Note: the PDK is modified. The flow below ran on IHP SG13G2 with a modified .lib file, in which the cells' delays, pin capacitances and power were randomly rescaled. The results are therefore not those of the original IHP SG13G2. The other PDK files (.lef, .gds, wire RC) are unchanged.

## src/rtl/mem_wb_stage.sv

```systemverilog
// Memory / writeback stage: turns EX results into register writes, running a
// single bus transfer for loads and stores and flagging misaligned accesses.
module mem_wb_stage (
    input  logic        clk,
    input  logic        rst,
    input  logic        valid_i,
    input  logic        memRead_i,
    input  logic        memWrite_i,
    input  logic [1:0]  memSize_i,
    input  logic        memSigned_i,
    input  logic [31:0] addr_i,
    input  logic [31:0] storeData_i,
    input  logic [31:0] aluResult_i,
    input  logic        writeEnable_i,
    input  logic [4:0]  writeAddr_i,
    output logic        busReq_o,
    output logic        busWe_o,
    output logic [31:0] busAddr_o,
    output logic [3:0]  busBe_o,
    output logic [31:0] busWdata_o,
    input  logic [31:0] busRdata_i,
    input  logic        busAck_i,
    output logic        stall_o,
    output logic        regWriteEnable_o,
    output logic [4:0]  regWriteAddr_o,
    output logic [31:0] regWriteData_o,
    output logic        excAddrErr_o
);
    typedef enum logic {S_IDLE, S_BUS} state_t;

    state_t      r_state, w_next;
    logic        r_isLoad, r_signed, r_we;
    logic [1:0]  r_size, r_lane;
    logic [4:0]  r_wa;

    logic        w_memOp, w_isLoad, w_misal, w_accept;
    logic [3:0]  w_be;
    logic [31:0] w_wdata, w_loadData;
    logic [7:0]  w_byte;
    logic [15:0] w_half;

    assign w_memOp  = memRead_i | memWrite_i;
    assign w_isLoad = memRead_i;    // read+write together behaves as a load
    assign w_misal  = (memSize_i == 2'b01 && addr_i[0]) ||
                      (memSize_i[1] && addr_i[1:0] != 2'b00);
    assign w_accept = (r_state == S_IDLE) && valid_i && w_memOp && !w_misal;

    always_comb begin
        w_be    = 4'b1111;
        w_wdata = storeData_i;
        if (!w_isLoad) begin
            case (memSize_i)
                2'b00: begin
                    w_be    = 4'b0001 << addr_i[1:0];
                    w_wdata = {4{storeData_i[7:0]}};
                end
                2'b01: begin
                    w_be    = addr_i[1] ? 4'b1100 : 4'b0011;
                    w_wdata = {2{storeData_i[15:0]}};
                end
                default: ;
            endcase
        end
    end

    always_comb begin
        w_byte     = busRdata_i[8*r_lane +: 8];
        w_half     = r_lane[1] ? busRdata_i[31:16] : busRdata_i[15:0];
        w_loadData = busRdata_i;
        case (r_size)
            2'b00:   w_loadData = {{24{r_signed & w_byte[7]}}, w_byte};
            2'b01:   w_loadData = {{16{r_signed & w_half[15]}}, w_half};
            default: ;
        endcase
    end

    always_ff @(posedge clk) begin
        if (!rst) r_state <= S_IDLE;
        else      r_state <= w_next;
    end

    always_comb begin
        w_next = r_state;
        case (r_state)
            S_IDLE:  if (w_accept) w_next = S_BUS;
            S_BUS:   if (busAck_i) w_next = S_IDLE;
            default: w_next = S_IDLE;
        endcase
    end

    always_comb begin
        stall_o = 1'b0;
        if (rst) begin
            case (r_state)
                S_IDLE:  stall_o = w_accept;
                S_BUS:   stall_o = !busAck_i;
                default: stall_o = 1'b0;
            endcase
        end
    end

    always_ff @(posedge clk) begin
        if (!rst) begin
            busReq_o         <= 1'b0;
            busWe_o          <= 1'b0;
            busAddr_o        <= '0;
            busBe_o          <= '0;
            busWdata_o       <= '0;
            regWriteEnable_o <= 1'b0;
            regWriteAddr_o   <= '0;
            regWriteData_o   <= '0;
            excAddrErr_o     <= 1'b0;
            r_isLoad         <= 1'b0;
            r_signed         <= 1'b0;
            r_we             <= 1'b0;
            r_size           <= '0;
            r_lane           <= '0;
            r_wa             <= '0;
        end else begin
            regWriteEnable_o <= 1'b0;
            excAddrErr_o     <= 1'b0;
            if (r_state == S_IDLE) begin
                if (valid_i && w_memOp) begin
                    if (w_misal) begin
                        excAddrErr_o <= 1'b1;
                    end else begin
                        busReq_o   <= 1'b1;
                        busWe_o    <= !w_isLoad;
                        busAddr_o  <= {addr_i[31:2], 2'b00};
                        busBe_o    <= w_be;
                        busWdata_o <= w_wdata;
                        r_isLoad   <= w_isLoad;
                        r_signed   <= memSigned_i;
                        r_size     <= memSize_i;
                        r_lane     <= addr_i[1:0];
                        r_we       <= writeEnable_i;
                        r_wa       <= writeAddr_i;
                    end
                end else if (valid_i) begin
                    regWriteEnable_o <= writeEnable_i;
                    regWriteAddr_o   <= writeAddr_i;
                    regWriteData_o   <= aluResult_i;
                end
            end else if (busAck_i) begin
                busReq_o <= 1'b0;
                if (r_isLoad) begin
                    regWriteEnable_o <= r_we;
                    regWriteAddr_o   <= r_wa;
                    regWriteData_o   <= w_loadData;
                end
            end
        end
    end
endmodule

```

## config.mk

```make
export PLATFORM = ihp-sg13g2
export DESIGN_NAME = mem_wb_stage
export DESIGN_NICKNAME = d
export VERILOG_FILES = /design/src/rtl/mem_wb_stage.sv
export SDC_FILE = /design/constraint.sdc
export NUM_CORES = 1
export LEC_CHECK = 0
export BUFFER_PORTS_ARGS = -buffer_cell sg13g2_buf_2
export CELL_PAD_IN_SITES_DETAIL_PLACEMENT = 0
export CELL_PAD_IN_SITES_GLOBAL_PLACEMENT = 2
export CORE_MARGIN = 30
export CORE_UTILIZATION = 35
export DETAILED_ROUTE_END_ITERATION = 12
export GPL_TIMING_DRIVEN = 0
export LIB_FILES = /design/modified/sg13g2_stdcell_typ_1p20V_25C.lib
export PLACE_DENSITY_LB_ADDON = 0.1
export SLEW_MARGIN = 10
export SYNTH_ARGS = -nofsm -noshare
export SYNTH_HDL_FRONTEND = slang
export SYNTH_SLANG_ARGS = --single-unit
```

## constraint.sdc

```tcl
create_clock -name clk -period 1.98 [get_ports clk]
set_clock_uncertainty 0.05 [all_clocks]
set_input_delay 0.099 -clock clk [delete_from_list [all_inputs] [get_ports clk]]
set_output_delay 0.099 -clock clk [all_outputs]
set_load 0.03 [all_outputs]
```

## ihp-sg13g2_excerpts/config.mk

```make
# Excerpt of ihp-sg13g2/config.mk
# The design's config.mk overrides what is set with ?=.
export DONT_USE_CELLS += \
sg13g2_lgcp_1 \
sg13g2_sighold \
sg13g2_slgcp_1 \
sg13g2_dfrbp_2
export MIN_ROUTING_LAYER    ?= Metal2
export MAX_ROUTING_LAYER    ?= Metal5
```

## ihp-sg13g2_excerpts/tech.lef

```lef
# Excerpt of ihp-sg13g2/lef/sg13g2_tech.lef
LAYER Metal2
  TYPE ROUTING ;
  DIRECTION VERTICAL ;
  PITCH 0.48 ;
  WIDTH 0.20 ;
END Metal2
LAYER Metal3
  TYPE ROUTING ;
  DIRECTION HORIZONTAL ;
  PITCH 0.42 ;
  WIDTH 0.20 ;
END Metal3
LAYER Metal4
  TYPE ROUTING ;
  DIRECTION VERTICAL ;
  PITCH 0.48 ;
  WIDTH 0.20 ;
END Metal4
LAYER Metal5
  TYPE ROUTING ;
  DIRECTION HORIZONTAL ;
  PITCH 0.42 ;
  WIDTH 0.20 ;
END Metal5
# Excerpt of ihp-sg13g2/lef/sg13g2_stdcell.lef
SITE CoreSite
  CLASS CORE ;
  SIZE 0.48 BY 3.78 ;
END CoreSite
```

## ihp-sg13g2_excerpts/setRC.tcl

```tcl
# Excerpt of ihp-sg13g2/setRC.tcl
# kohm/um and pF/um, for estimates until the routed wires are extracted.
set_layer_rc -layer Metal2 -resistance 2.53519E-03 -capacitance 1.69121E-04
set_layer_rc -layer Metal3 -resistance 1.54329E-03 -capacitance 1.82832E-04
set_layer_rc -layer Metal4 -resistance 6.31424E-04 -capacitance 1.66454E-04
set_layer_rc -layer Metal5 -resistance 6.84051E-04 -capacitance 8.57431E-05
set_wire_rc -signal -resistance 2.07259E-03 -capacitance 1.73072E-04
set_wire_rc -clock -resistance 2.48603E-03 -capacitance 1.44812E-04
```

## ihp-sg13g2_excerpts/modified/cells.lib

```liberty
/* modified .lib: these are not the original PDK's values */
/* An excerpt, not the whole library; the values are the modified ones that the flow read. Cells:
   for some kinds of gate, the type with the most instances after synthesis of run 1. Some cells of
   the worst setup path after synthesis of run 1 are included. Delay tables are given for some arcs
   of that path, cut to the rows and columns near its slews and loads. Further tables are examples,
   with their first few index points only. Everything else is left out. */
/* /design/modified/sg13g2_stdcell_typ_1p20V_25C.lib (modified) */
library (sg13g2_stdcell_typ_1p20V_25C) {
  delay_model : table_lookup;
  capacitive_load_unit (1,pf);
  leakage_power_unit : "1pW";
  time_unit : "1ns";
  voltage_unit : "1V";
  nom_voltage : 1.2;
  power_lut_template (POWER_7x7ds1) {
    variable_1 : input_transition_time;
    variable_2 : total_output_net_capacitance;
  }
  lu_table_template (TIMING_DELAY_7x7ds1) {
    variable_1 : input_net_transition;
    variable_2 : total_output_net_capacitance;
  }
  power_lut_template (passive_POWER_7x1ds1) {
    variable_1 : input_transition_time;
  }
  cell (sg13g2_a21oi_1) {
    area : 9.072;
    cell_leakage_power : 115.622;
    pin (Y) {
      direction : "output";
      function : "!((A1*A2)+B1)";
      timing () {
        related_pin : "A1";
        timing_sense : negative_unate;
        timing_type : combinational;
        cell_rise (TIMING_DELAY_7x7ds1) {
          index_1 ("0.0186, 0.0966, 0.174");
          index_2 ("0.0234, 0.039, 0.0648");
          values ( \
            "0.171555, 0.257987, 0.400939", \
            "0.202716, 0.289554, 0.432742", \
            "0.228914, 0.316858, 0.460279" \
          );
        }
      }
    }
    pin (A1) {
      direction : "input";
      capacitance : 0.00253169;
    }
    pin (A2) {
      direction : "input";
      capacitance : 0.00256157;
    }
    pin (B1) {
      direction : "input";
      capacitance : 0.00241776;
    }
  }
  cell (sg13g2_and2_1) {
    area : 9.072;
    cell_leakage_power : 158.251;
    pin (X) {
      direction : "output";
      function : "(A*B)";
      timing () {
        related_pin : "A";
        timing_sense : positive_unate;
        timing_type : combinational;
        cell_rise (TIMING_DELAY_7x7ds1) {
          index_1 ("0.0186, 0.0966, 0.174");
          index_2 ("0.001, 0.0234");
          values ( \
            "0.08022, 0.163449", \
            "0.11917, 0.203576", \
            "0.144729, 0.230136" \
          );
        }
      }
    }
    pin (A) {
      direction : "input";
      capacitance : 0.00266969;
    }
    pin (B) {
      direction : "input";
      capacitance : 0.00266293;
    }
  }
  cell (sg13g2_buf_1) {
    area : 7.2576;
    cell_leakage_power : 134.587;
    pin (X) {
      direction : "output";
      function : "A";
    }
    pin (A) {
      direction : "input";
      capacitance : 0.00278397;
    }
  }
  cell (sg13g2_buf_4) {
    area : 14.5152;
    pin (X) {
      direction : "output";
      function : "A";
      timing () {
        related_pin : "A";
        timing_sense : positive_unate;
        timing_type : combinational;
        cell_fall (TIMING_DELAY_7x7ds1) {
          index_1 ("0.0186, 0.0966, 0.174");
          index_2 ("0.001, 0.0936");
          values ( \
            "0.0705624, 0.14311", \
            "0.112825, 0.186512", \
            "0.140713, 0.216758" \
          );
        }
      }
    }
    pin (A) {
      direction : "input";
      capacitance : 0.00455364;
    }
  }
  cell (sg13g2_buf_8) {
    area : 23.5872;
    pin (X) {
      direction : "output";
      function : "A";
      timing () {
        related_pin : "A";
        timing_sense : positive_unate;
        timing_type : combinational;
        cell_fall (TIMING_DELAY_7x7ds1) {
          index_1 ("0.0186, 0.0966, 0.174");
          index_2 ("0.001, 0.1872");
          values ( \
            "0.0712361, 0.1453", \
            "0.113224, 0.188655", \
            "0.141179, 0.219055" \
          );
        }
      }
    }
    pin (A) {
      direction : "input";
      capacitance : 0.0105359;
    }
  }
  cell (sg13g2_dfrbpq_1) {
    area : 48.9888;
    cell_leakage_power : 781.089;
    pin (Q) {
      direction : "output";
      function : "IQ";
      timing () {
        related_pin : "CLK";
        timing_sense : non_unate;
        timing_type : rising_edge;
        cell_fall (TIMING_DELAY_7x7ds1) {
          index_1 ("0.0186, 0.0966");
          index_2 ("0.001, 0.0234");
          values ( \
            "0.141942, 0.192389", \
            "0.176542, 0.227105" \
          );
        }
      }
    }
    pin (CLK) {
      direction : "input";
      capacitance : 0.00249271;
      internal_power () {
        rise_power (passive_POWER_7x1ds1) {
          index_1 ("0.0186, 0.0966, 0.174");
          values ( \
            "0.0129248, 0.0124728, 0.0125037" \
          );
        }
      }
    }
    pin (D) {
      direction : "input";
      capacitance : 0.00127766;
    }
    pin (RESET_B) {
      direction : "input";
      capacitance : 0.00457799;
    }
    ff (IQ,IQN) {
      clear : "RESET_B'";
      clocked_on : "CLK";
      next_state : "D";
    }
  }
  cell (sg13g2_inv_1) {
    area : 5.4432;
    cell_leakage_power : 68.0435;
    pin (Y) {
      direction : "output";
      function : "!(A)";
      timing () {
        related_pin : "A";
        timing_sense : negative_unate;
        timing_type : combinational;
        cell_rise (TIMING_DELAY_7x7ds1) {
          index_1 ("0.0186, 0.0966, 0.174");
          index_2 ("0.001, 0.0234, 0.039");
          values ( \
            "0.0300245, 0.123949, 0.18708", \
            "0.0581568, 0.185973, 0.251619", \
            "0.0722106, 0.235104, 0.308406" \
          );
        }
      }
    }
    pin (A) {
      direction : "input";
      capacitance : 0.00332624;
    }
  }
  cell (sg13g2_mux2_1) {
    area : 18.144;
    cell_leakage_power : 362.118;
    pin (X) {
      direction : "output";
      function : "(!S*A0)+(S*A1)";
      timing () {
        related_pin : "A0";
        timing_sense : positive_unate;
        timing_type : combinational;
        cell_rise (TIMING_DELAY_7x7ds1) {
          index_1 ("0.0186, 0.0966");
          index_2 ("0.001, 0.0234, 0.039");
          values ( \
            "0.087094, 0.164946, 0.213881", \
            "0.126244, 0.204463, 0.253504" \
          );
        }
      }
      internal_power () {
        related_pin : "S";
        rise_power (POWER_7x7ds1) {
          index_1 ("0.0186, 0.0966, 0.174");
          index_2 ("0.001, 0.0234, 0.039");
          values ( \
            "0.00717065, 0.00747132, 0.00749305", \
            "0.00709849, 0.00738392, 0.00743005", \
            "0.00707384, 0.00730334, 0.007352" \
          );
        }
      }
    }
    pin (A0) {
      direction : "input";
      capacitance : 0.00236347;
    }
    pin (A1) {
      direction : "input";
      capacitance : 0.00245192;
    }
    pin (S) {
      direction : "input";
      capacitance : 0.00429276;
    }
  }
  cell (sg13g2_nand2_1) {
    area : 7.2576;
    cell_leakage_power : 107.244;
    pin (Y) {
      direction : "output";
      function : "!(A*B)";
    }
    pin (A) {
      direction : "input";
      capacitance : 0.00363627;
    }
    pin (B) {
      direction : "input";
      capacitance : 0.00375243;
    }
  }
  cell (sg13g2_nand4_1) {
    area : 10.8864;
    pin (Y) {
      direction : "output";
      function : "!(A*B*C*D)";
      timing () {
        related_pin : "D";
        timing_sense : negative_unate;
        timing_type : combinational;
        cell_fall (TIMING_DELAY_7x7ds1) {
          index_1 ("0.0186, 0.0966");
          index_2 ("0.001, 0.0234");
          values ( \
            "0.126094, 0.396553", \
            "0.165367, 0.440777" \
          );
        }
      }
    }
    pin (A) {
      direction : "input";
      capacitance : 0.0036175;
    }
    pin (B) {
      direction : "input";
      capacitance : 0.00379303;
    }
    pin (C) {
      direction : "input";
      capacitance : 0.00381663;
    }
    pin (D) {
      direction : "input";
      capacitance : 0.00377917;
    }
  }
  cell (sg13g2_nor2_1) {
    area : 7.2576;
    cell_leakage_power : 123.556;
    pin (Y) {
      direction : "output";
      function : "!(A+B)";
    }
    pin (A) {
      direction : "input";
      capacitance : 0.00367922;
    }
    pin (B) {
      direction : "input";
      capacitance : 0.00353206;
    }
  }
  cell (sg13g2_nor2b_1) {
    area : 9.072;
    pin (Y) {
      direction : "output";
      function : "!(A+!B_N)";
      timing () {
        related_pin : "A";
        timing_sense : negative_unate;
        timing_type : combinational;
        cell_rise (TIMING_DELAY_7x7ds1) {
          index_1 ("0.0186, 0.0966");
          index_2 ("0.001, 0.0234");
          values ( \
            "0.0324962, 0.154641", \
            "0.0535938, 0.187091" \
          );
        }
      }
    }
    pin (A) {
      direction : "input";
      capacitance : 0.00353741;
    }
    pin (B_N) {
      direction : "input";
      capacitance : 0.00274178;
    }
  }
  cell (sg13g2_o21ai_1) {
    area : 9.072;
    cell_leakage_power : 202.624;
    pin (Y) {
      direction : "output";
      function : "!((A1+A2)*B1)";
      timing () {
        related_pin : "A1";
        timing_sense : negative_unate;
        timing_type : combinational;
        cell_rise (TIMING_DELAY_7x7ds1) {
          index_1 ("0.0186, 0.0966");
          index_2 ("0.001, 0.0234");
          values ( \
            "0.082215, 0.275061", \
            "0.117278, 0.314919" \
          );
        }
      }
      internal_power () {
        related_pin : "B1";
        rise_power (POWER_7x7ds1) {
          index_1 ("0.0186, 0.0966, 0.174");
          index_2 ("0.001, 0.0234");
          values ( \
            "0.00182971, 0.00238457", \
            "0.00166401, 0.00212956", \
            "0.00182421, 0.00197327" \
          );
        }
      }
    }
    pin (A1) {
      direction : "input";
      capacitance : 0.0043493;
    }
    pin (A2) {
      direction : "input";
      capacitance : 0.00430937;
    }
    pin (B1) {
      direction : "input";
      capacitance : 0.00414042;
    }
  }
  cell (sg13g2_or2_1) {
    area : 9.072;
    cell_leakage_power : 152.81;
    pin (X) {
      direction : "output";
      function : "(A+B)";
      timing () {
        related_pin : "A";
        timing_sense : positive_unate;
        timing_type : combinational;
        cell_rise (TIMING_DELAY_7x7ds1) {
          index_1 ("0.0186, 0.0966, 0.174");
          index_2 ("0.001, 0.0234");
          values ( \
            "0.0518574, 0.112554", \
            "0.086048, 0.147226", \
            "0.108097, 0.170075" \
          );
        }
      }
    }
    pin (A) {
      direction : "input";
      capacitance : 0.00244406;
    }
    pin (B) {
      direction : "input";
      capacitance : 0.00227415;
    }
  }
  cell (sg13g2_tiehi) {
    area : 7.2576;
    cell_leakage_power : 80.7119;
    pin (L_HI) {
      direction : "output";
      function : "1";
    }
  }
}
```

# results with the modified .lib
==> Cells and area after synthesis of run 1, for the excerpt's cell types <==
{ "synth_cells_by_type": {"columns": ["cell", "count", "total_area_um2"], "rows": [
  ["dfrbpq_1", 120, 5878.7],
  ["o21ai_1", 95, 861.8],
  ["nand2_1", 84, 609.6],
  ["and2_1", 64, 580.6],
  ["mux2_1", 56, 1016.1],
  ["a21oi_1", 48, 435.5],
  ["buf_1", 35, 254.0],
  ["nor2_1", 32, 232.2],
  ["inv_1", 13, 70.8],
  ["nor2b_1", 12, 108.9],
  ["or2_1", 10, 90.7],
  ["buf_4", 7, 101.6],
  ["buf_8", 6, 141.5],
  ["nand4_1", 2, 21.8],
  ["tiehi", 1, 7.3],
  ["other types (13)", 112, 1284.3],
  ["all cells", 697, 11695.3]
]} }

==> Cell delays on the worst setup path before layout of run 1 <==
No wires, ideal clock.
{ "synth_path_start": {"kind": "register to output", "launch_clock_arrival_ns": 0.0000} }
{ "synth_path_arcs": {"columns": ["cell", "arc", "edges", "input_slew_ns", "output_load_pF", "cell_delay_ns"], "rows": [
  ["dfrbpq_1", "CLK->Q", "rise->fall", 0.0000, 0.0188, 0.1738],
  ["nor2b_1", "A->Y", "fall->rise", 0.0603, 0.0078, 0.0829],
  ["nand4_1", "D->Y", "rise->fall", 0.0820, 0.0044, 0.1992],
  ["buf_4", "A->X", "fall->fall", 0.1464, 0.0230, 0.1486],
  ["buf_8", "A->X", "fall->fall", 0.0418, 0.0562, 0.1058],
  ["buf_8", "A->X", "fall->fall", 0.0418, 0.0424, 0.1003],
  ["buf_4", "A->X", "fall->fall", 0.0362, 0.0265, 0.1001],
  ["a21oi_1", "A1->Y", "fall->rise", 0.0401, 0.0300, 0.2167]
]} }
{ "synth_capture": {"arrival_ns": 1.1275, "required_ns": 1.8310, "setup_slack_ns": 0.7035} }

# results with the modified .lib
==> results of run 1 <==
-- worst register-to-register path, stage by stage (launching register included) --
cell and delay (ns):
dfrbpq_1 0.16, buf_4 0.10, buf_1 0.19, buf_1 0.16, buf_2 0.16, nor2_1 0.11
a221oi_1 0.18, a21o_1 0.14, dlygate4sd3_1 0.41, a21oi_1 0.05
-- metal layers --
metal   wire length (um)  vias to the layer above  track usage (%)
Metal5                17                        -                0
Metal4               733                        2           0.0963
Metal3             18200                       89             14.6
Metal2             21500                     3137             22.0
Metal1                 -                     3617                -
-- cells by family after synthesis --
logic type / after synthesis
and+or+nand+nor: 257
muxes: 58
DFF: 120
other: 2
buffers and inverters: 76
AOI/OAI and AO/OA: 184
-- cell usage in the layout, fill, tap and decap left out, drive strengths merged --
cell         Yosys  routed
or2             10      10
mux2            56      56
nor2            33      33
a21o             5       5
dlygate4sd3      0     132
a221oi          26      26
tielo            1       2
dfrbpq         120     120
nand3b           7       7
a21oi           49      49
nand2b          19      19
mux4             2       2
nand2           84      84
nand3           19      19
o21ai           95      95
and3             1       1
nor3             6       6
inv             13      13
buf             63     431
nor2b           12      12
and2            64      64
a22oi            9       9
tiehi            1     120
nand4            2       2
-- layout make-up --
| class | count | area (um2) | area share, % |
|---|---|---|---|
| Buffer | 62 | 664 | 3.46 |
| Multi-Input combinational cell | 499 | 5110 | 26.6 |
| Inverter | 13 | 70.8 | 0.369 |
| Tie cell | 122 | 885 | 4.62 |
| Sequential cell | 120 | 5880 | 30.7 |
| Clock buffer | 57 | 1560 | 8.14 |
| Timing Repair Buffer | 444 | 5010 | 26.1 |
-- state kept, by name, summed over array words and instances (netlist names) --
register and cells:
r_lane 2, busAddr_o 30, regWriteData_o 32, busWdata_o 32
busWe_o 1, busReq_o 1, regWriteAddr_o 5, excAddrErr_o 1
r_state 1, r_signed 1, r_isLoad 1, regWriteEnable_o 1
r_we 1, r_wa 5, r_size 2, busBe_o 4
-- final timing paths --
kind                            cells after the start            from  slack (ns)                 end
worst min register to register                      2  busWdata_o[18]        0.23      busWdata_o[18]
worst min-delay path                                5  busRdata_i[14]        0.02  regWriteData_o[14]
worst max-delay path                               10         r_state         0.1             stall_o
worst max register to register                      9       r_size[1]        0.15   regWriteData_o[0]
-- cell usage after synthesis (all sizes together) --
library cell  number
nor2b             12
a21o               5
dfrbpq           120
and3               1
or2               10
nand2b            19
tiehi              1
a21oi             49
a221oi            26
a22oi              9
inv               13
mux4               2
nand4              2
o21ai             95
buf               63
nand2             84
and2              64
nor2              33
tielo              1
nand3b             7
mux2              56
nand3             19
nor3               6
-- power groups by stage --
stage / Combinational, mW / Sequential, mW / Clock [mW]
after floorplan: 0.330 / 4.16 / 0
after global placement: 0.692 / 4.07 / 0
after detailed placement: 0.722 / 4.08 / 0
after CTS: 0.873 / 4.04 / 2.97
after global routing: 0.963 / 4.05 / 3.09
final: 0.880 / 4.04 / 2.93
-- what timing repair did --
item,CTS,global route
setup buffers,4,2
setup endpoints to repair,38,7
pin swaps,1,0
hold buffers,132,0
endpoints found under the hold margin,112,0
gates resized for setup,15,11
==> metrics.cfg, run 1 <==
[power]
totalPowerFinal_mw = 7.85
pwr-share-comb_pct = 11.2
clkPwrFrac_pct = 37.3
vdd_drop_max_uv = 12000
powerDensity_nw_per_um2 = 409
seq_power_share_pct = 51.5
p_leak_nw = 1400
intPower_mw = 6.26
p_sw_mw = 1.59
sw_frac_of_total_pct = 20.3

[die]
core_um2 = 33100
dieHeight_um = 243
start_util_pct = 35.3
io_pins = 253
taps = 0
die_w_um = 243
dieArea_um2 = 59000
rows = 48

[setup_path]
crit_chain = nor2b_2, nand4_1, buf_4, buf_16, buf_16, buf_16, buf_16, buf_16, a21oi_2, buf_8
crit_type = flop to output pin
cp.arrival_ns = 1.73
critPathTopFamily = buffers and inverters
required_ns = 1.83
crit_top_cell = buf_16
worst_setup_path_end_kind = output pin
worst_path_largest_cell_delay_ns = 0.22
path_buf_inv = 7
startpoint_type = flop
cp_max_fo = 8
slowest_stage = nand4_1

[global_routing]
grt_pass1_vias = 7542
grt_pass1_wl_um = 57900
antenna_found_initial = 0
grt_max_degree = 17
grt_util_all_layers_pct = 8.96
grt_remaining_overflow = 0

[placed_design]
place_inst = 1123
gp_congestion = 0.571
placed_cell_area_um2 = 15200
portBuffers = 250
hpwl_um = 32000
dpl_worst_slack_ns = -0.451

[sta]
finalSetupViolations = 0
rsz0062_at_grt = true
max_freq_mhz = 532
fin_hold_ws_ns = 0.0182
fin_tns_setup_ns = 0
fanout_violations = 1
fin_crit_ns = 1.88
maxSlewViolCount = 0
setup_slack_ns = 0.0987
slew-limit-headroom_pct = 87.9
hold_violations = 0
fin_crit_sh_pct = 95.0
worst_pin_slew_ns = 0.305

[drt]
drc_errors = 0
avgRoutedWirePerCell_um = 30.8
ant_nets = 0
vias = 6845
first_iter_violations = 309
viasPerCell = 5.20
dr.pass1.iters = 5
wirelength_um = 40500

[synthesis]
synth_area_um2 = 11700
synth.avg_cell_area_um2 = 16.8
synth_comb_area_leader = simple AND/OR/NAND/NOR gates
ys_types = 28
synth_mux_area_share_pct = 9.34
synth_largest_area_cell = dfrbpq_1
synth-xor-area-share_pct = 0
synth_seq_cells = 120
synth_top_area_share_pct = 50.3
syn_inst = 697
yosysSeqAreaShare_pct = 50.3
synth_compound_area_share_pct = 15.8
synth.area.top_cells = dfrbpq_1 (50%), mux2_1 (8.7%), o21ai_1 (7.4%), nand2_1 (5.2%), and2_1 (5.0%)
synth-simple-area-share_pct = 18.4
synth_warnings = 1

[final_layout]
drive_above_1_share_pct = 25.9
area_growth_pct = 64.0
nets = 1454
nFillCells = 1809
n_antenna_cell = 0
final_cells = 1317
utilization_pct = 58.0
fin_area_um2 = 19200

[clock_network]
cts_buffers = 49
clk_latency_ns = 0.46
cts_tree = built
cts.sinks = 120
root_buffer = buf_8
clkTransAtPathRegs_ns = 0.03
cts_buffer_depth = 3
htree_num_levels = 5

[min_path]
hold_class = primary input to flop

[status]
status = finished with violations
violations = fanout limit

[flow_run]
maxCapViolations = 0

(Power assumes the default switching activity.)
==> run 2: changes to the inputs <==
--- a/config.mk
+++ b/config.mk
@@ -8,2 +8,3 @@
 export BUFFER_PORTS_ARGS = -buffer_cell sg13g2_buf_2
+export CAP_MARGIN = 5
 export CELL_PAD_IN_SITES_DETAIL_PLACEMENT = 0
==> constraint.sdc (replaced) <==
create_clock -name clk -period 1.98 [get_ports clk]
set_clock_uncertainty 0.05 [all_clocks]
set_input_delay 0.594 -clock clk [delete_from_list [all_inputs] [get_ports clk]]
set_output_delay 0.594 -clock clk [all_outputs]
set_load 0.03 [all_outputs]
# results with the modified .lib
==> metrics.cfg, run 2 (synthesized netlist as in run 1, its figures left out) <==
[global_routing]
grt_pass1_vias = 6905  ; -8.4%
top_usage_layer = Metal2
antenna_found_initial = 0  ; unchanged
grtUsagemetal4_pct = 0  ; -0.096 points
grtUsagemetal2_pct = 20.5  ; -1.5 points
grt_util_metal3_pct = 14.3  ; -0.21 points
grt_max_degree = 17  ; unchanged
grt_remaining_overflow = 0  ; unchanged
grt_util_all_layers_pct = 8.55  ; -0.41 points
grt_pass1_wl_um = 54100  ; -6.5%

[final_layout]
nFillCells = 2028  ; +12%
drive_above_1_share_pct = 29.0  ; +3.1 points
final_common_cell = buf_2
area_growth_pct = 45.3
top_regs = busWdata_o (32), regWriteData_o (32), busAddr_o (30)
final_cell_mix = buf_2 (270), dfrbpq_1 (120), tiehi (120), o21ai_1 (95), buf_1 (91)
n_antenna_cell = 0  ; unchanged
register_area_um2 = 5880  ; about the same
utilization_pct = 51.3  ; -6.6 points
multi_input_area_um2 = 5110  ; about the same
nets = 1319  ; -9.3%

[sta]
rsz0062_at_grt = true
finalSetupViolations = 1  ; +1
fanout_violations = 1  ; unchanged
max_freq_mhz = 450  ; -15%
setup_slack_ns = -0.244  ; -0.343 ns
hold_violations = 0  ; unchanged
fin_crit_ns = 2.22  ; +0.343 ns
worst_pin_slew_ns = 0.327  ; +0.0228 ns
fin_crit_sh_pct = 112  ; +17 points
slew-limit-headroom_pct = 86.9  ; -0.91 points
maxSlewViolCount = 0  ; unchanged
fin_tns_setup_ns = -0.244  ; -0.244 ns

[clock_network]
clk_latency_ns = 0.45  ; about the same
clkTransAtPathRegs_ns = 0.03  ; about the same
cts_buffer_depth = 3  ; unchanged
htree_num_levels = 5  ; unchanged
hold_buffers = 0  ; -100%
root_buffer = buf_8
cts_tree = built
cts.sinks = 120  ; unchanged
cts_buffers = 49  ; unchanged

[drt]
avgRoutedWirePerCell_um = 32.8  ; +6.5%
vias = 6326  ; -7.6%
wirelength_um = 38700  ; -4.4%
dr.pass1.iters = 5  ; unchanged
viasPerCell = 5.35  ; +3.0%
ant_nets = 0  ; unchanged
first_iter_violations = 337  ; +9.1%
drc_errors = 0  ; unchanged

[setup_path]
cp_max_fo = 3  ; -5
critPathTopFamily = buffers and inverters
worst_path_largest_cell_delay_ns = 0.23  ; about the same
path_buf_inv = 5  ; -2
required_ns = 1.34  ; -0.49 ns
startpoint_type = primary input
crit_chain = buf_16, o21ai_1, nand4_1, buf_4, buf_16, buf_16, a21oi_2, buf_8
worst_setup_path_end_kind = output pin
slowest_stage = nand4_1
cp.arrival_ns = 1.58  ; -0.15 ns
crit_top_cell = buf_16
crit_type = primary input to output pin

[die]
dieHeight_um = 243  ; unchanged
rows = 48  ; unchanged
io_pins = 253  ; unchanged
core_um2 = 33100  ; unchanged
die_w_um = 243  ; unchanged
taps = 0  ; unchanged
start_util_pct = 35.3  ; unchanged
dieArea_um2 = 59000  ; unchanged

[min_path]
hold_class = flop to flop

[placed_design]
gp_congestion = 0.569  ; -0.35%
dpl_worst_slack_ns = -1.24  ; -0.792 ns
hpwl_um = 32300  ; +1.2%
portBuffers = 250  ; unchanged

[flow_run]
maxCapViolations = 0  ; unchanged

[power]
p_leak_nw = 1520  ; +8.1%
vdd_drop_max_uv = 13600  ; +13%
powerDensity_nw_per_um2 = 453  ; +11%

[status]
violations = fanout limit, setup timing
status = finished with violations

## run 2: timing repair
action                     4_1_cts  5_1_grt
hold endpoints to repair         0        0
setup buffers                    7        0
pin swaps                        2        2
setup endpoints to repair       44       34
gates resized for setup         23        9
## run 2: worst min-delay path, delay by kind of cell, from the launching register on
family | cells | cell delay, ns
AOI/OAI and AO/OA | 1 | 0.07
DFF | 1 | 0.16
and+or+nand+nor | 1 | 0.03
## run 2: final cells by class
type	instances	share of cell area (%)
sequential	120	34.6
multi-input combinational	499	30.1
inverter	13	0.427
tie	122	5.21
timing repair buffer	312	16.9
buffer	59	3.57
clock buffer	57	9.19
## run 2: where the power goes
group / switching (mW) / internal [mW]
clock network: 1.06 / 1.86
logic: 0.453 / 0.281
registers: 0.0379 / 4.01
total: 1.55 / 6.15
## run 2: routing by layer
| metal | vias up | wire, um |
|---|---|---|
| Metal5 | - | 0 |
| Metal4 | 0 | 737 |
| Metal3 | 113 | 18100 |
| Metal2 | 2863 | 19900 |
| Metal1 | 3350 | - |
## run 2: worst paths after layout
kind                  startpoint             end  slack [ns]  cells past startpoint
hold reg to reg   busWdata_o[23]  busWdata_o[23]        0.23                      2
setup reg to reg         r_state  busWdata_o[12]        0.11                      9
setup / recovery    memSize_i[0]         stall_o       -0.24                      8
hold / removal    busWdata_o[23]  busWdata_o[23]        0.23                      2
## run 2: stage by stage
stage	power [mW]	cell area (um2)	instances	hold slack, ns
final	7.70	17000	1182	0.235
after global routing	7.95	17000	1182	0.249
after CTS	7.74	17000	1184	0.238
after detailed placement	4.81	15300	1123	0.230
after global placement	4.77	14900	1067	0.226
after floorplan	4.50	12600	817	0.225
==> run 3: changes to the inputs <==
- CORE_MARGIN: 30 -> 20
# results with the modified .lib
==> metrics.cfg, run 3 (synthesized netlist as in run 1, its figures left out) <==
[min_path]
min_to = busWdata_o[16]
holdPathStages = 2  ; unchanged
hold_class = flop to flop
hp-start = busWdata_o[16]

[clock_network]
clk_latency_ns = 0.46  ; about the same
cts_buffer_depth = 3  ; unchanged
cts_buffers = 49  ; unchanged
cts.sinks = 120  ; unchanged
hold_buffers = 0  ; unchanged
htree_num_levels = 5  ; unchanged
root_buffer = buf_8
clkTransAtPathRegs_ns = 0.03  ; about the same
cts_tree = built

[sta]
maxSlewViolCount = 0  ; unchanged
slew-limit-headroom_pct = 86.3  ; -0.69 points
max_freq_mhz = 447  ; -0.50%
fin_crit_ns = 2.24  ; +0.0112 ns
fin_crit_sh_pct = 113  ; +0.57 points
hold_violations = 0  ; unchanged
fanout_violations = 1  ; unchanged
fin_hold_ws_ns = 0.235  ; +0.000219 ns
worst_pin_slew_ns = 0.345  ; +0.0174 ns
setup_slack_ns = -0.256  ; -0.0112 ns
finalSetupViolations = 1  ; unchanged
rsz0062_at_grt = true

[setup_path]
crit_type = primary input to output pin
r2r_start = r_state
r2r_slack_ns = 0.14  ; +0.03 ns
cp_max_fo = 2  ; -1
required_ns = 1.34  ; about the same
r2r-end = busWdata_o[8]
worst-r2r-cell-count = 10  ; +1
cp.arrival_ns = 1.59  ; about the same
worst_setup_path_end_kind = output pin
startpoint_type = primary input

[final_layout]
area_growth_pct = 45.9
nets = 1323  ; +0.30%
top_regs = busWdata_o (32), regWriteData_o (32), busAddr_o (30)
final_common_cell = buf_2
nFillCells = 1922  ; -5.2%
n_antenna_cell = 0  ; unchanged
utilization_pct = 52.6  ; +1.3 points
final_cell_mix = buf_2 (270), dfrbpq_1 (120), tiehi (120), o21ai_1 (95), buf_1 (92)
drive_above_1_share_pct = 29.1  ; +0.071 points

[global_routing]
grt_max_degree = 17  ; unchanged
grt_pass1_wl_um = 51800  ; -4.4%
grt_util_all_layers_pct = 9.65  ; +1.1 points
antenna_found_initial = 0  ; unchanged
grt_pass1_vias = 6811  ; -1.4%
grt_remaining_overflow = 0  ; unchanged

[power]
powerDensity_nw_per_um2 = 452  ; -0.26%
vdd_drop_max_uv = 10900  ; -20%
p_leak_nw = 1460  ; -3.4%

[die]
core_um2 = 32400  ; -2.1%
dieArea_um2 = 49600  ; -16%
dieHeight_um = 223  ; -8.2%
io_pins = 253  ; unchanged
start_util_pct = 36.1  ; +0.75 points
rows = 47  ; -2.1%
taps = 0  ; unchanged
die_w_um = 223  ; -8.2%

[drt]
first_iter_violations = 284  ; -16%
dr.pass1.iters = 4  ; -1
ant_nets = 0  ; unchanged
drc_errors = 0  ; unchanged
vias = 6377  ; +0.81%
viasPerCell = 5.38  ; +0.47%
wirelength_um = 36600  ; -5.6%
avgRoutedWirePerCell_um = 30.8  ; -5.9%

[placed_design]
gp_congestion = 0.566  ; -0.42%
portBuffers = 250  ; unchanged
hpwl_um = 30200  ; -6.7%

[status]
status = finished with violations
violations = fanout limit, setup timing

[flow_run]
maxCapViolations = 0  ; unchanged

-- run 3: cell count changes in the layout (fill, tap and decap cells not counted), sizes merged --
cell  delta
buf      +4
-- run 3: how the worst max path moves through the flow --
stage                 start      end  slack, ns  cells past startpoint
4_1_cts        memSize_i[1]  stall_o      -0.26                      8
6_report       memSize_i[0]  stall_o      -0.26                      8
5_1_grt        memSize_i[0]  stall_o      -0.34                      8
3_5_place_dp      memRead_i  stall_o      -1.13                     12
3_3_place_gp      memRead_i  stall_o      -0.53                     10
2_1_floorplan     memRead_i  stall_o      -0.14                      8
-- run 3: final cells by class --
cell class                 instances  area, um2  share of cell area (%)
sequential                       120       5880                    34.5
multi-input combinational        499       5110                    30.0
timing repair buffer             316       2980                    17.5
clock buffer                      57       1560                    9.16
tie                              122        885                    5.19
buffer                            59        573                    3.36
inverter                          13       70.8                   0.415
-- run 3: through the flow --
step           TNS, ns  power [mW]  instances  setup slack (ns)  instance area [um2]
3_5_place_dp    -30.98        4.80       1123             -1.13                15300
2_1_floorplan   -0.144        4.50        817            -0.144                12600
5_1_grt         -0.419        7.96       1186            -0.335                17100
4_1_cts         -0.257        7.75       1184            -0.257                17000
6_report        -0.256        7.71       1186            -0.256                17100
3_3_place_gp     -1.02        4.77       1067            -0.526                14900
-- run 3: per-layer routing --
layer | track usage (%) | vias up | wire length, um
Metal5 | 0 | - | 0
Metal4 | 0.125 | 0 | 728
Metal3 | 16.7 | 97 | 17600
Metal2 | 22.3 | 2915 | 18300
Metal1 | - | 3365 | -
-- run 3: what timing repair did --
item	4_1_cts	5_1_grt
gates cloned	0	0
resized for setup	31	8
pin swaps	4	2
setup endpoints to repair	25	38
setup buffers	8	2
-- run 3: report_power, final --
group          switching (mW)  internal, mW
Sequential             0.0379          4.01
Clock                    1.06          1.86
Combinational           0.454         0.285
-- run 3: critical path: stages --
cell	delay, ns
buf_16	0.06
o21ai_1	0.14
nand4_1	0.27
buf_4	0.17
buf_16	0.09
buf_16	0.08
a21oi_2	0.07
buf_8	0.11
